$ cat config.mk
export PLATFORM = asap7
export DESIGN_NAME = uart_tx_scheduler
export DESIGN_NICKNAME = d
export VERILOG_FILES = /design/src/rtl/uart_tx_scheduler.sv
export SDC_FILE = /design/constraint.sdc
export NUM_CORES = 1
export LEC_CHECK = 0
export BUFFER_PORTS_ARGS = -buffer_cell BUFx2_ASAP7_75t_R
export CAP_MARGIN = 20
export CELL_PAD_IN_SITES_DETAIL_PLACEMENT = 0
export CELL_PAD_IN_SITES_GLOBAL_PLACEMENT = 1
export CORE_ASPECT_RATIO = 1.1
export CORE_MARGIN = 1
export CORE_UTILIZATION = 42
export CORNER = TC
export DETAILED_ROUTE_END_ITERATION = 10
export PLACE_DENSITY_LB_ADDON = 0.1
export SYNTH_ARGS = -nofsm -noshare
export SYNTH_HDL_FRONTEND = slang
export SYNTH_SLANG_ARGS = --single-unit
$ cat constraint.sdc
# times in ps, capacitances in fF
create_clock -name clk -period 300 [get_ports clk]
set_input_delay 30 -clock clk [delete_from_list [all_inputs] [get_ports clk]]
set_output_delay 30 -clock clk [all_outputs]
set_load 1 [all_outputs]
$ cat src/rtl/uart_tx_scheduler.sv
// Shares one UART transmitter between a 1-byte register-file requester and a
// 2-byte ALU requester; round-robin arbitration and tx_busy handshaking.
module uart_tx_scheduler #(
  parameter int unsigned DATA_WIDTH   = 8,
  parameter int unsigned BUSY_TIMEOUT = 15
) (
  input  logic                    clk,
  input  logic                    reset,
  input  logic                    rf_valid,
  input  logic [DATA_WIDTH-1:0]   rf_data,
  output logic                    rf_ready,
  input  logic                    alu_valid,
  input  logic [2*DATA_WIDTH-1:0] alu_data,
  output logic                    alu_ready,
  input  logic                    tx_busy,
  output logic                    tx_valid,
  output logic [DATA_WIDTH-1:0]   tx_data,
  output logic                    sched_busy
);

  localparam int unsigned CNT_W = (BUSY_TIMEOUT < 2) ? 1 : $clog2(BUSY_TIMEOUT + 1);

  typedef enum logic [1:0] {
    S_IDLE    = 2'd0,
    S_ISSUE   = 2'd1,
    S_WAIT_HI = 2'd2,
    S_WAIT_LO = 2'd3
  } state_t;

  state_t                r_state;
  state_t                w_state_next;
  logic [DATA_WIDTH-1:0] r_tx_data;
  logic [DATA_WIDTH-1:0] w_tx_data_next;
  logic [DATA_WIDTH-1:0] r_hi_byte;
  logic [DATA_WIDTH-1:0] w_hi_byte_next;
  logic [1:0]            r_byte_cnt;
  logic [1:0]            w_byte_cnt_next;
  logic                  r_byte_idx;
  logic                  w_byte_idx_next;
  logic [CNT_W-1:0]      r_cnt;
  logic [CNT_W-1:0]      w_cnt_next;
  logic [CNT_W-1:0]      w_cnt_inc;
  logic                  r_last_alu;
  logic                  w_last_alu_next;
  logic                  w_grant_rf;
  logic                  w_grant_alu;

  // Round-robin: on contention the requester that was not served last wins.
  assign w_grant_rf  = rf_valid & (~alu_valid | r_last_alu);
  assign w_grant_alu = alu_valid & ~w_grant_rf;
  assign w_cnt_inc   = r_cnt + CNT_W'(1);

  assign tx_data    = r_tx_data;
  assign sched_busy = (r_state != S_IDLE);

  always_ff @(posedge clk or negedge reset) begin
    if (!reset) begin
      r_state <= S_IDLE;
    end else begin
      r_state <= w_state_next;
    end
  end

  always_comb begin
    w_state_next    = r_state;
    w_tx_data_next  = r_tx_data;
    w_hi_byte_next  = r_hi_byte;
    w_byte_cnt_next = r_byte_cnt;
    w_byte_idx_next = r_byte_idx;
    w_cnt_next      = r_cnt;
    w_last_alu_next = r_last_alu;
    rf_ready        = 1'b0;
    alu_ready       = 1'b0;
    tx_valid        = 1'b0;

    case (r_state)
      S_IDLE: begin
        if (w_grant_rf) begin
          rf_ready        = 1'b1;
          w_tx_data_next  = rf_data;
          w_hi_byte_next  = '0;
          w_byte_cnt_next = 2'd1;
          w_byte_idx_next = 1'b0;
          w_last_alu_next = 1'b0;
          w_state_next    = S_ISSUE;
        end else if (w_grant_alu) begin
          alu_ready       = 1'b1;
          w_tx_data_next  = alu_data[DATA_WIDTH-1:0];
          w_hi_byte_next  = alu_data[2*DATA_WIDTH-1:DATA_WIDTH];
          w_byte_cnt_next = 2'd2;
          w_byte_idx_next = 1'b0;
          w_last_alu_next = 1'b1;
          w_state_next    = S_ISSUE;
        end
      end

      S_ISSUE: begin
        if (!tx_busy) begin
          tx_valid     = 1'b1;
          w_cnt_next   = '0;
          w_state_next = S_WAIT_HI;
        end
      end

      // A strobe the UART never acknowledged is re-issued after the timeout.
      S_WAIT_HI: begin
        if (tx_busy) begin
          w_state_next = S_WAIT_LO;
        end else begin
          w_cnt_next = w_cnt_inc;
          if (w_cnt_inc == CNT_W'(BUSY_TIMEOUT)) begin
            w_state_next = S_ISSUE;
          end
        end
      end

      S_WAIT_LO: begin
        if (!tx_busy) begin
          if ((r_byte_idx == 1'b0) && (r_byte_cnt == 2'd2)) begin
            w_byte_idx_next = 1'b1;
            w_tx_data_next  = r_hi_byte;
            w_state_next    = S_ISSUE;
          end else begin
            w_state_next = S_IDLE;
          end
        end
      end

      default: begin
        w_state_next    = S_IDLE;
        w_tx_data_next  = '0;
        w_hi_byte_next  = '0;
        w_byte_cnt_next = 2'd0;
        w_byte_idx_next = 1'b0;
        w_cnt_next      = '0;
        w_last_alu_next = 1'b1;
      end
    endcase
  end

  always_ff @(posedge clk or negedge reset) begin
    if (!reset) begin
      r_tx_data  <= '0;
      r_hi_byte  <= '0;
      r_byte_cnt <= 2'd0;
      r_byte_idx <= 1'b0;
      r_cnt      <= '0;
      r_last_alu <= 1'b1;
    end else begin
      r_tx_data  <= w_tx_data_next;
      r_hi_byte  <= w_hi_byte_next;
      r_byte_cnt <= w_byte_cnt_next;
      r_byte_idx <= w_byte_idx_next;
      r_cnt      <= w_cnt_next;
      r_last_alu <= w_last_alu_next;
    end
  end

endmodule

* Word-level counts from Yosys, hierarchy flattened *
Index checks and enable logic that the tools add are counted.

cells by class
  add/sub/neg operators = 1
  equal/unequal tests = 11
  muxes and demuxes = 34
  bitwise operators = 6
  reductions and logical operators = 10

operator list
  cell                                                  count
  2-to-1 mux 8 bit                                      6
  2-to-1 mux 2 bit                                      8
  case mux 8 bit (2 select lines)                       1
  2-to-1 mux 1 bit                                      14
  2-to-1 mux 4 bit                                      2
  inequality test 2 bit (second input constant)         4
  case mux 2 bit (4 select lines)                       1
  case mux 4 bit (2 select lines)                       1
  AND reduction 4 bit                                   2
  nonzero test 2 bit                                    4
  equality test 2 bit (second input constant)           3
  inequality test 3 bit (second input constant)         2
  adder 4 x 1 -> 4 bit (second input constant)          1
  equality test 4 bit (second input constant)           1
  inverter 1 bit                                        3
  AND reduction 3 bit                                   1
  bitwise AND 1 bit                                     2
  equality test 2 x 1 -> 1 bit (second input constant)  1
  zero test 2 bit                                       1
  case mux 1 bit (2 select lines)                       1
  AND reduction 2 bit                                   1
  logical AND 1 bit                                     1
  OR 1 bit                                              1

word-level totals
  bits in registers = 26
  output and inout bits = 12
  word-level logic and storage cells = 69

* Logic depth before layout (Yosys ltp) *
Gate-level depths: netlist (run 1).

  depth in word-level cells = 8
  mapped depth = 6
  mapped depth without buffers = 5

* Worst setup path before layout (run 1) *
OpenSTA, ideal clock, no wires.

  path kind = reg-to-reg
  start = register r_state[1]
  end = register r_tx_data[0] (netlist: tx_data[0])
  arrival time = 223.6 ps
  data required time = 273.1 ps
  setup slack = 49.5 ps
  stages on the path, launching flop included = 6
  path buffers = 0
  cells stage by stage = DFFASRHQNx1 -> INVx4 -> AND4x2 -> OAI22x1 -> AO221x1 -> OAI21x1

on the way
  longest elaborated chain between the ends = 3
  elaborated cells on any way between the ends = 8
  classes of those cells = eq/ne: 4; mux: 1; reduce/logical: 3

ends and longest elaborated chain
  item                                                           RTL line  RTL
  start: declaration                                             30        state_t r_state;
  start signal: assignment                                       60        r_state <= w_state_next;
  equality test 2 bit or zero test 2 bit (tied branches)         76        case (r_state)
  inequality test 2 bit (no line), or another cell as far along  n/a
  AND reduction 4 bit (no line)                                  n/a
  end signal: assignment                                         150       r_tx_data <= w_tx_data_next;
  end: declaration                                               32        logic [DATA_WIDTH-1:0] r_tx_data;

Parallel ways exist; a longest one is shown, timed or not.
A chain may end at the register's enable or synchronous reset.

* Worst setup path after layout (run 1) *
  start = register r_state[0]
  end = output port alu_ready

on the way
  longest elaborated chain between the ends = 2

ends and longest elaborated chain
  item              RTL line  RTL
  zero test 2 bit   76
  2-to-1 mux 1 bit  76
  end: declaration  14        output logic alu_ready,

No other way between the ends.

==> flow_summary.ini, run 1 <==
[yosys]
ys_ff_latch = 26
yosys.area.top_type = DFFASRHQNx1
ys_seq_area_frac = 0.481
ys.flop_type = DFFASRHQNx1
synth_top_cell_area_share = 0.481
synth_area_um2 = 20.5
ys_types = 33
synthTopCellsByArea = DFFASRHQNx1 48%, AO221x1 5.7%, AOI21x1 5.7%
yosysWarnings = 1
postSynthAreaPerCell_um2 = 0.151
async_flop_share = 1.00
syn_inst = 136

[global_routing]
track_usage = 0.0630
grt_pass1_wl_um = 657
grt_pass1_vias = 1489
overflow = 0
grt_max_degree = 27

[pwr]
powerDensity_nw_per_um2 = 17200
leakagePower_nw = 16.8
peakVddDrop_uv = 2970

[critical_path]
endpoint_kind = output port
critPathArrivalTime_ps = 252
crit_path_top_delay_cell = DFFASRHQNx1
rrSetupSlack_ps = 41
cp_cell_sequence = AND4x2 > BUFx2
worstPathRequired_ps = 270
cp_max_fo = 11
path_class = flip-flop to output port
slowest_delay_ps = 102
crit_path_start_kind = flip-flop

[clocking]
cts_buffers = 3
cts_sinks = 26
cts_max_path_buffers = 2
clock_latency_ps = 52
root_buffer = BUFx2
cts_tree = done
h-tree-depth = 1
path_clk_slew_ps = 46

[floorplanning]
core_area_um2 = 46.2
die_y_um = 9.33
io_pins = 41
die_w_um = 8.66
core.rowCount = 26
dieArea_um2 = 80.8
start_util = 0.443

[sta]
worst_pin_slew_ps = 115
min_period_over_period = 0.939
slew_violations = 0
finalSetupTns_ps = 0
whs_ps = 3.14
slew_headroom = 0.640
fmax_ghz = 3.55
min_period_ps = 282
finalSetupViolCount = 0
hold_viol_final = 0
finClkSkew_ps = 5.76
setup_ws_ps = 18.4
rsz0062_at_grt = false

[place]
pre_cts_ws_ps = 46.8
numPortBuffers = 40
hpwl_um = 310
gp_congestion = 0.536
place_area_um2 = 25.6

[final_layout]
finalInstanceArea_um2 = 26.9
final_nets = 244
area_growth_pct = 31.2
final_core_util = 0.582
diodes = 0
drive_gt1_frac = 0.393

[job]
drv_cap = 0

[routing]
drt_wl_total_um = 393
drc = 0
vias_per_cell = 5.65
wl_per_cell_um = 1.48
drt-pass1-iter-count = 2
drt_iter0_drc = 24
vias = 1503
ant_nets = 0

[outcome]
status = complete, no violations

[min_path]
hp-class = primary input to asynchronous set/reset pin
placed cells by master, fill, tap and decap left out, types with 2 or more instances in the layout:
cell type / instances
NAND2x1: 8
AO21x1: 5
AO21x2: 3
AO22x2: 7
INVx1: 26
BUFx3: 4
TIEHIx1: 26
NOR2x1: 4
OR2x2: 3
AOI21x1: 10
AO32x1: 3
OAI21x1: 8
DFFASRHQNx1: 26
BUFx2: 53
AO22x1: 2
AO221x1: 8
AND4x2: 2
area by class of cell:
| class | count | area, µm² |
|---|---|---|
| Clock buffer | 4 | 0.394 |
| Sequential cell | 26 | 9.86 |
| Inverter | 29 | 1.36 |
| Timing Repair Buffer | 54 | 3.99 |
| Fill cell | 260 | 19.3 |
| Multi-Input combinational cell | 75 | 8.65 |
| Tie cell | 26 | 1.14 |
| Tap cell | 52 | 1.52 |
what timing repair did:
| item | 4_1_cts | 5_1_grt |
|---|---|---|
| endpoints found under the hold margin | 34 | 0 |
| gates resized for setup | 0 | 0 |
| hold buffers | 10 | 0 |
| setup buffers | 0 | 2 |
| endpoints found under the setup margin | 0 | 1 |
through the flow:
stage / power, mW / instances
final: 0.463 / 266
after global routing: 0.482 / 266
after CTS: 0.463 / 264
after detailed placement: 0.410 / 250
after global placement: 0.408 / 250
after floorplan: 0.366 / 161
per-layer routing:
| metal | GRT usage | part of all wire | vias up | routed length, µm |
|---|---|---|---|---|
| M7 | 0 | 0 | - | 0 |
| M6 | 0 | 0 | 0 | 0 |
| M5 | 0.0341 | 0.076 | 0 | 30 |
| M4 | 0.0201 | 0.064 | 28 | 25 |
| M3 | 0.117 | 0.45 | 69 | 176 |
| M2 | 0.139 | 0.41 | 815 | 161 |
| M1 | - | - | 591 | - |
cell families after synthesis:
family                    share of synthesized area
other                                       0.00213
xor gates and xnor gates                    0.00782
AOI/OAI and AO/OA                             0.287
and+or+nand+nor                               0.127
buffers and inverters                        0.0953
DFF                                           0.481
synth_stat cells, types with 2 or more instances:
master	instances
AO32x1	3
BUFx6f	3
OR2x2	3
AO22x1	2
NOR2x1	4
AND4x2	2
AO22x2	7
DFFASRHQNx1	26
AO21x2	3
AOI21x1	10
OAI21x1	8
NAND2x1	8
INVx1	26
AO221x1	8
AO21x1	5
worst max-delay path, delay by kind of cell (launching register included):
kind / cells / cell delay (ps)
flops: 1 / 102
buf+inv: 1 / 28
simple gates: 1 / 67
flip-flops by register name, summed over array words and instances, names as in the netlist:
name,flops
r_byte_cnt,2
r_byte_idx,1
r_cnt,4
r_hi_byte,8
r_last_alu,1
r_state,2
tx_data,8
path summary, 6_finish.rpt:
kind	start	endpoint	depth (start not counted)
setup / recovery	r_state[0]	alu_ready	2
hold / removal	reset	r_cnt[3]	2
setup reg to reg	r_state[0]	tx_data[2]	4
hold reg to reg	tx_data[0]	tx_data[0]	1
max in group asynchronous	reset	r_last_alu	2
min in group clk	alu_data[11]	r_hi_byte[3]	3
power by group:
group	internal (mW)	switching (mW)	total (mW)
clock	0.0216	0.0313	0.0529
sequential	0.148	0.0345	0.182
combinational	0.109	0.119	0.228
total	0.278	0.184	0.463
Power figures use the tool's default switching activity.
==> run 2, diff against run 1 <==
- CORE_UTILIZATION: 42 -> 40
==> flow_summary.ini, run 2 (same netlist as run 1, synthesis figures left out) <==
[outcome]
status = complete, no violations

[critical_path]
cp_max_fo = 11
path_class = flip-flop to output port
cp_cell_sequence = BUFx3 > AND4x2 > BUFx2
cp_top_family = flip-flops
crit_path_top_delay_cell = DFFASRHQNx1
critPathArrivalTime_ps = 260
r2r_end = tx_data[1]
worstPathRequired_ps = 270
timing.rr.start = r_state[0]
path_buf_inv = 2
endpoint_kind = output port
slowest_delay_ps = 88
crit_path_start_kind = flip-flop
rrSetupSlack_ps = 48
r2r_cells = 5

[sta]
min_period_over_period = 0.965
rsz0062_at_grt = false
hold_viol_final = 0
worst_pin_slew_ps = 114
finClkSkew_ps = 6.18
fmax_ghz = 3.45
min_period_ps = 290
slew_headroom = 0.644
finalSetupTns_ps = 0
whs_ps = 1.73
finalSetupViolCount = 0
slew_violations = 0

[clocking]
clock_latency_ps = 51
path_clk_slew_ps = 45
root_buffer = BUFx2
h-tree-depth = 1
cts_tree = done
cts_sinks = 26
cts_max_path_buffers = 2
cts_buffers = 3

[routing]
drt_iter0_drc = 38
vias = 1498
drc = 0
vias_per_cell = 5.61
drt-pass1-iter-count = 2
ant_nets = 0
wl_per_cell_um = 1.47
drt_wl_total_um = 392

[job]
drv_cap = 0

[pwr]
leakagePower_nw = 16.7
power_mw = 0.461
peakVddDrop_uv = 3550
powerDensity_nw_per_um2 = 17100

[final_layout]
fillCellCount = 296
layout_commonest_cell = BUFx2
drive_gt1_frac = 0.390
diodes = 0
most-common-layout-cells = 53 x BUFx2, 26 x INVx1, 26 x DFFASRHQNx1, 26 x TIEHIx1, 10 x AOI21x1
finalInstanceArea_um2 = 26.9
regArea_um2 = 9.86
final_nets = 243
area_growth_pct = 31.1
multi_input_area_um2 = 8.65
finalNonFillerCells = 267

[global_routing]
track_usage = 0.0614
grt_pass1_wl_um = 664
grt_pass1_vias = 1519
overflow = 0
grt_max_degree = 27

[min_path]
hp-class = primary input to asynchronous set/reset pin

[floorplanning]
start_util = 0.417
die_w_um = 8.83
dieArea_um2 = 83.9
core.rowCount = 27
die_y_um = 9.51
io_pins = 41
core_area_um2 = 49.2

[place]
place_area_um2 = 25.7
numPortBuffers = 40
gp_congestion = 0.532
post-place-cells = 252
hpwl_um = 321
-- run 2: changes by cell type in the layout (fill, tap and decap cells not counted) --
cell and change:
BUFx3 -1
-- run 2: layout make-up --
| class | instances | share of cell area |
|---|---|---|
| sequential | 26 | 0.367 |
| multi-input combinational | 75 | 0.322 |
| timing repair buffer | 53 | 0.145 |
| tap | 54 | 0.0586 |
| inverter | 29 | 0.0505 |
| tie | 26 | 0.0423 |
| clock buffer | 4 | 0.0147 |
-- run 2: worst register-to-register path, stage delays in order (launching register included) --
cell and delay (ps):
DFFASRHQNx1 90, BUFx3 38, AOI21x1 16, OAI22x1 32
AO221x1 46, OAI21x1 10
-- run 2: worst max path at each step --
stage	start	end	slack, ps	cells after the start
floorplan	r_state[1]	tx_data[0]	49	5
global placement	r_state[0]	tx_data[0]	61	5
detailed placement	r_state[0]	tx_data[1]	54	5
CTS	r_last_alu	alu_ready	6	3
global route	r_state[0]	alu_ready	1	3
finish	r_state[0]	alu_ready	10	3
-- run 2: stage by stage --
step / util / setup WS (ps)
2_1_floorplan: - / 49.5
3_5_place_dp: 0.521 / 53.8
3_3_place_gp: 0.521 / 60.6
5_1_grt: 0.546 / 1.02
4_1_cts: 0.544 / 6.00
6_report: 0.546 / 10.4
-- run 2: per-layer routing --
layer	track usage	wire length, µm
M2	0.130	152
M5	0.0281	27
M7	0	0
M4	0.0217	28
M3	0.121	184
M6	0	0
-- run 2: power by group --
group | leakage (nW) | total [mW] | switching, mW | internal (mW)
combinational | 12.1 | 0.229 | 0.121 | 0.108
clock | 0.443 | 0.0523 | 0.0307 | 0.0216
sequential | 4.21 | 0.179 | 0.0317 | 0.148
-- run 2: repair_timing --
action | in CTS | in global routing
hold buffers | 10 | 0
hold endpoints to repair | 34 | 0
setup buffers | 0 | 1
endpoints found under the setup margin | 0 | 1
resized for setup | 0 | 0
==> run 3, diff against run 2 <==
- ABC_AREA: unset -> 1
- SETUP_SLACK_MARGIN: unset -> 15.0
==> flow_summary.ini, run 3 <==
[yosys]
synth_top_cell_area_share = 0.404
async_flop_share = 1.00
syn_inst = 170
ys.flop_type = DFFASRHQNx1
yosys.area.top_type = DFFASRHQNx1
ys_seq_area_frac = 0.404
ys_ff_latch = 26
yosysWarnings = 1
postSynthAreaPerCell_um2 = 0.143
synth_area_um2 = 24.4
synthTopCellsByArea = DFFASRHQNx1 40%, AOI21x1 12%, OAI21x1 7.2%
synth_common_cells = 29 x INVx1, 26 x AOI21x1, 26 x DFFASRHQNx1
yosysMostFrequentCell = INVx1
ys_types = 26

[pwr]
peakVddDrop_uv = 3000
power_switching_mw = 0.254
powerDensity_nw_per_um2 = 17800
p_int_mw = 0.300
clkPwrFrac = 0.072
swShare = 0.458
p_comb_frac = 0.588
seqPwrFrac = 0.340
leakagePower_nw = 18.9

[place]
numPortBuffers = 40
gp_congestion = 0.522
pre_cts_ws_ps = 38.1
hpwl_um = 379
place_area_um2 = 29.6

[global_routing]
track_usage = 0.0637
grt_pass1_wl_um = 784
grt_pass1_vias = 1661
grt_max_degree = 27
overflow = 0

[routing]
wl_per_cell_um = 1.54
drt-pass1-iter-count = 3
drt_iter0_drc = 39
vias_per_cell = 5.53
vias = 1720
drt_wl_total_um = 480
ant_nets = 0
drc = 0

[floorplanning]
core_area_um2 = 59.9
start_util = 0.407
die_w_um = 9.45
core.rowCount = 30
die_y_um = 10.2
dieArea_um2 = 96.2
io_pins = 41

[critical_path]
path_class = flip-flop to output port
crit_path_start_kind = flip-flop
worstPathRequired_ps = 270
r2r_cells = 7
cp_max_fo = 10
endpoint_kind = output port
critPathArrivalTime_ps = 242

[clocking]
cts_tree = done
cts_max_path_buffers = 2
path_clk_slew_ps = 42
clock_latency_ps = 50
h-tree-depth = 1
root_buffer = BUFx2
cts_sinks = 26
cts_buffers = 3

[sta]
slew_headroom = 0.627
finalSetupTns_ps = 0
worst_pin_slew_ps = 119
finalSetupViolCount = 0
setup_ws_ps = 28.0
finClkSkew_ps = 4.07
hold_viol_final = 0
fmax_ghz = 3.68
min_period_over_period = 0.907
min_period_ps = 272
slew_violations = 0
rsz0062_at_grt = false

[final_layout]
final_nets = 282
fillCellCount = 351
area_growth_pct = 27.4
layout_commonest_cell = BUFx2
most-common-layout-cells = 53 x BUFx2, 29 x INVx1, 26 x AOI21x1, 26 x DFFASRHQNx1, 26 x TIEHIx1
diodes = 0
drive_gt1_frac = 0.299
finalInstanceArea_um2 = 31.1

[outcome]
status = complete, no violations

[job]
drv_cap = 0

[min_path]
hp-class = primary input to asynchronous set/reset pin
[run 3: changes by cell type after synthesis, moves of 7 or more]
cell	delta
NAND2x1	+11
OAI21x1	+7
AO22x1	+7
AOI21x1	+16
AOI211x1	+8
AO221x1	-8
AO22x2	-7
[run 3: final cells by class]
class,instances,area (µm²),area share
multi-input cells,105,12.2,0.392
flip-flops and latches,26,9.86,0.317
repair buffers,60,4.52,0.145
well taps,60,1.75,0.0563
inverters,31,1.43,0.0460
tie cells,26,1.14,0.0366
clock buffers,3,0.219,0.00704
[run 3: logic make-up (layout without fill, tap and decap cells)]
logic type                Yosys count  count (layout)  share of synthesized area
and+or+nand+nor                    42              42                      0.172
DFF                                26              26                      0.404
other                               1              26                    0.00179
AOI/OAI and AO/OA                  62              62                      0.319
xor gates and xnor gates            1               1                    0.00658
buffers and inverters              38              94                     0.0974
[run 3: power by group through the flow]
stage                     registers [mW]  logic [mW]  clock network [mW]
after floorplan                    0.194       0.264                   0
after global placement             0.198       0.300                   0
after detailed placement           0.199       0.304                   0
after CTS                          0.189       0.320              0.0406
after global routing               0.191       0.347              0.0436
final                              0.189       0.326              0.0398
[run 3: timing repair]
item | 4_1_cts | 5_1_grt
endpoints found under the hold margin | 34 | 0
pin swaps | 1 | 2
gates cloned | 0 | 0
hold buffers | 10 | 0
gates resized for setup | 0 | 1
setup buffers | 3 | 3
endpoints found under the setup margin | 1 | 1
[run 3: stage by stage]
step,hold WS (ps),total power [mW],std cells,util
2_1_floorplan,3.33,0.458,195,-
3_3_place_gp,52.1,0.498,292,0.493
3_5_place_dp,52.5,0.503,292,0.493
4_1_cts,6.44,0.550,308,0.513
5_1_grt,3.34,0.582,311,0.519
6_report,3.80,0.554,311,0.519
[run 3: worst paths after layout]
check,start,end,slack [ps]
worst max-delay path,r_state[0],alu_ready,28
worst min-delay path,reset,tx_data[2],4
worst max register to register,r_state[1],tx_data[2],43
worst min register to register,r_byte_idx,r_byte_idx,58
max in group asynchronous,reset,r_last_alu,233
min in group clk,alu_data[14],r_hi_byte[6],6
[run 3: critical path, stage by stage, from the launching register on]
cell and delay, ps:
DFFASRHQNx1 76, NAND2x2 29, NOR2x2 20, NAND2x1 22, INVx2 19, BUFx2 25
[run 3: metal layers]
| metal | part of all wire | global-route usage | wire length [µm] | vias to the layer above |
|---|---|---|---|---|
| M7 | 0 | 0 | 0 | - |
| M3 | 0.46 | 0.125 | 223 | 69 |
| M1 | - | - | - | 694 |
| M6 | 0 | 0 | 0 | 0 |
| M4 | 0.088 | 0.0215 | 42 | 16 |
| M2 | 0.42 | 0.148 | 201 | 941 |
| M5 | 0.023 | 0.0163 | 11 | 0 |
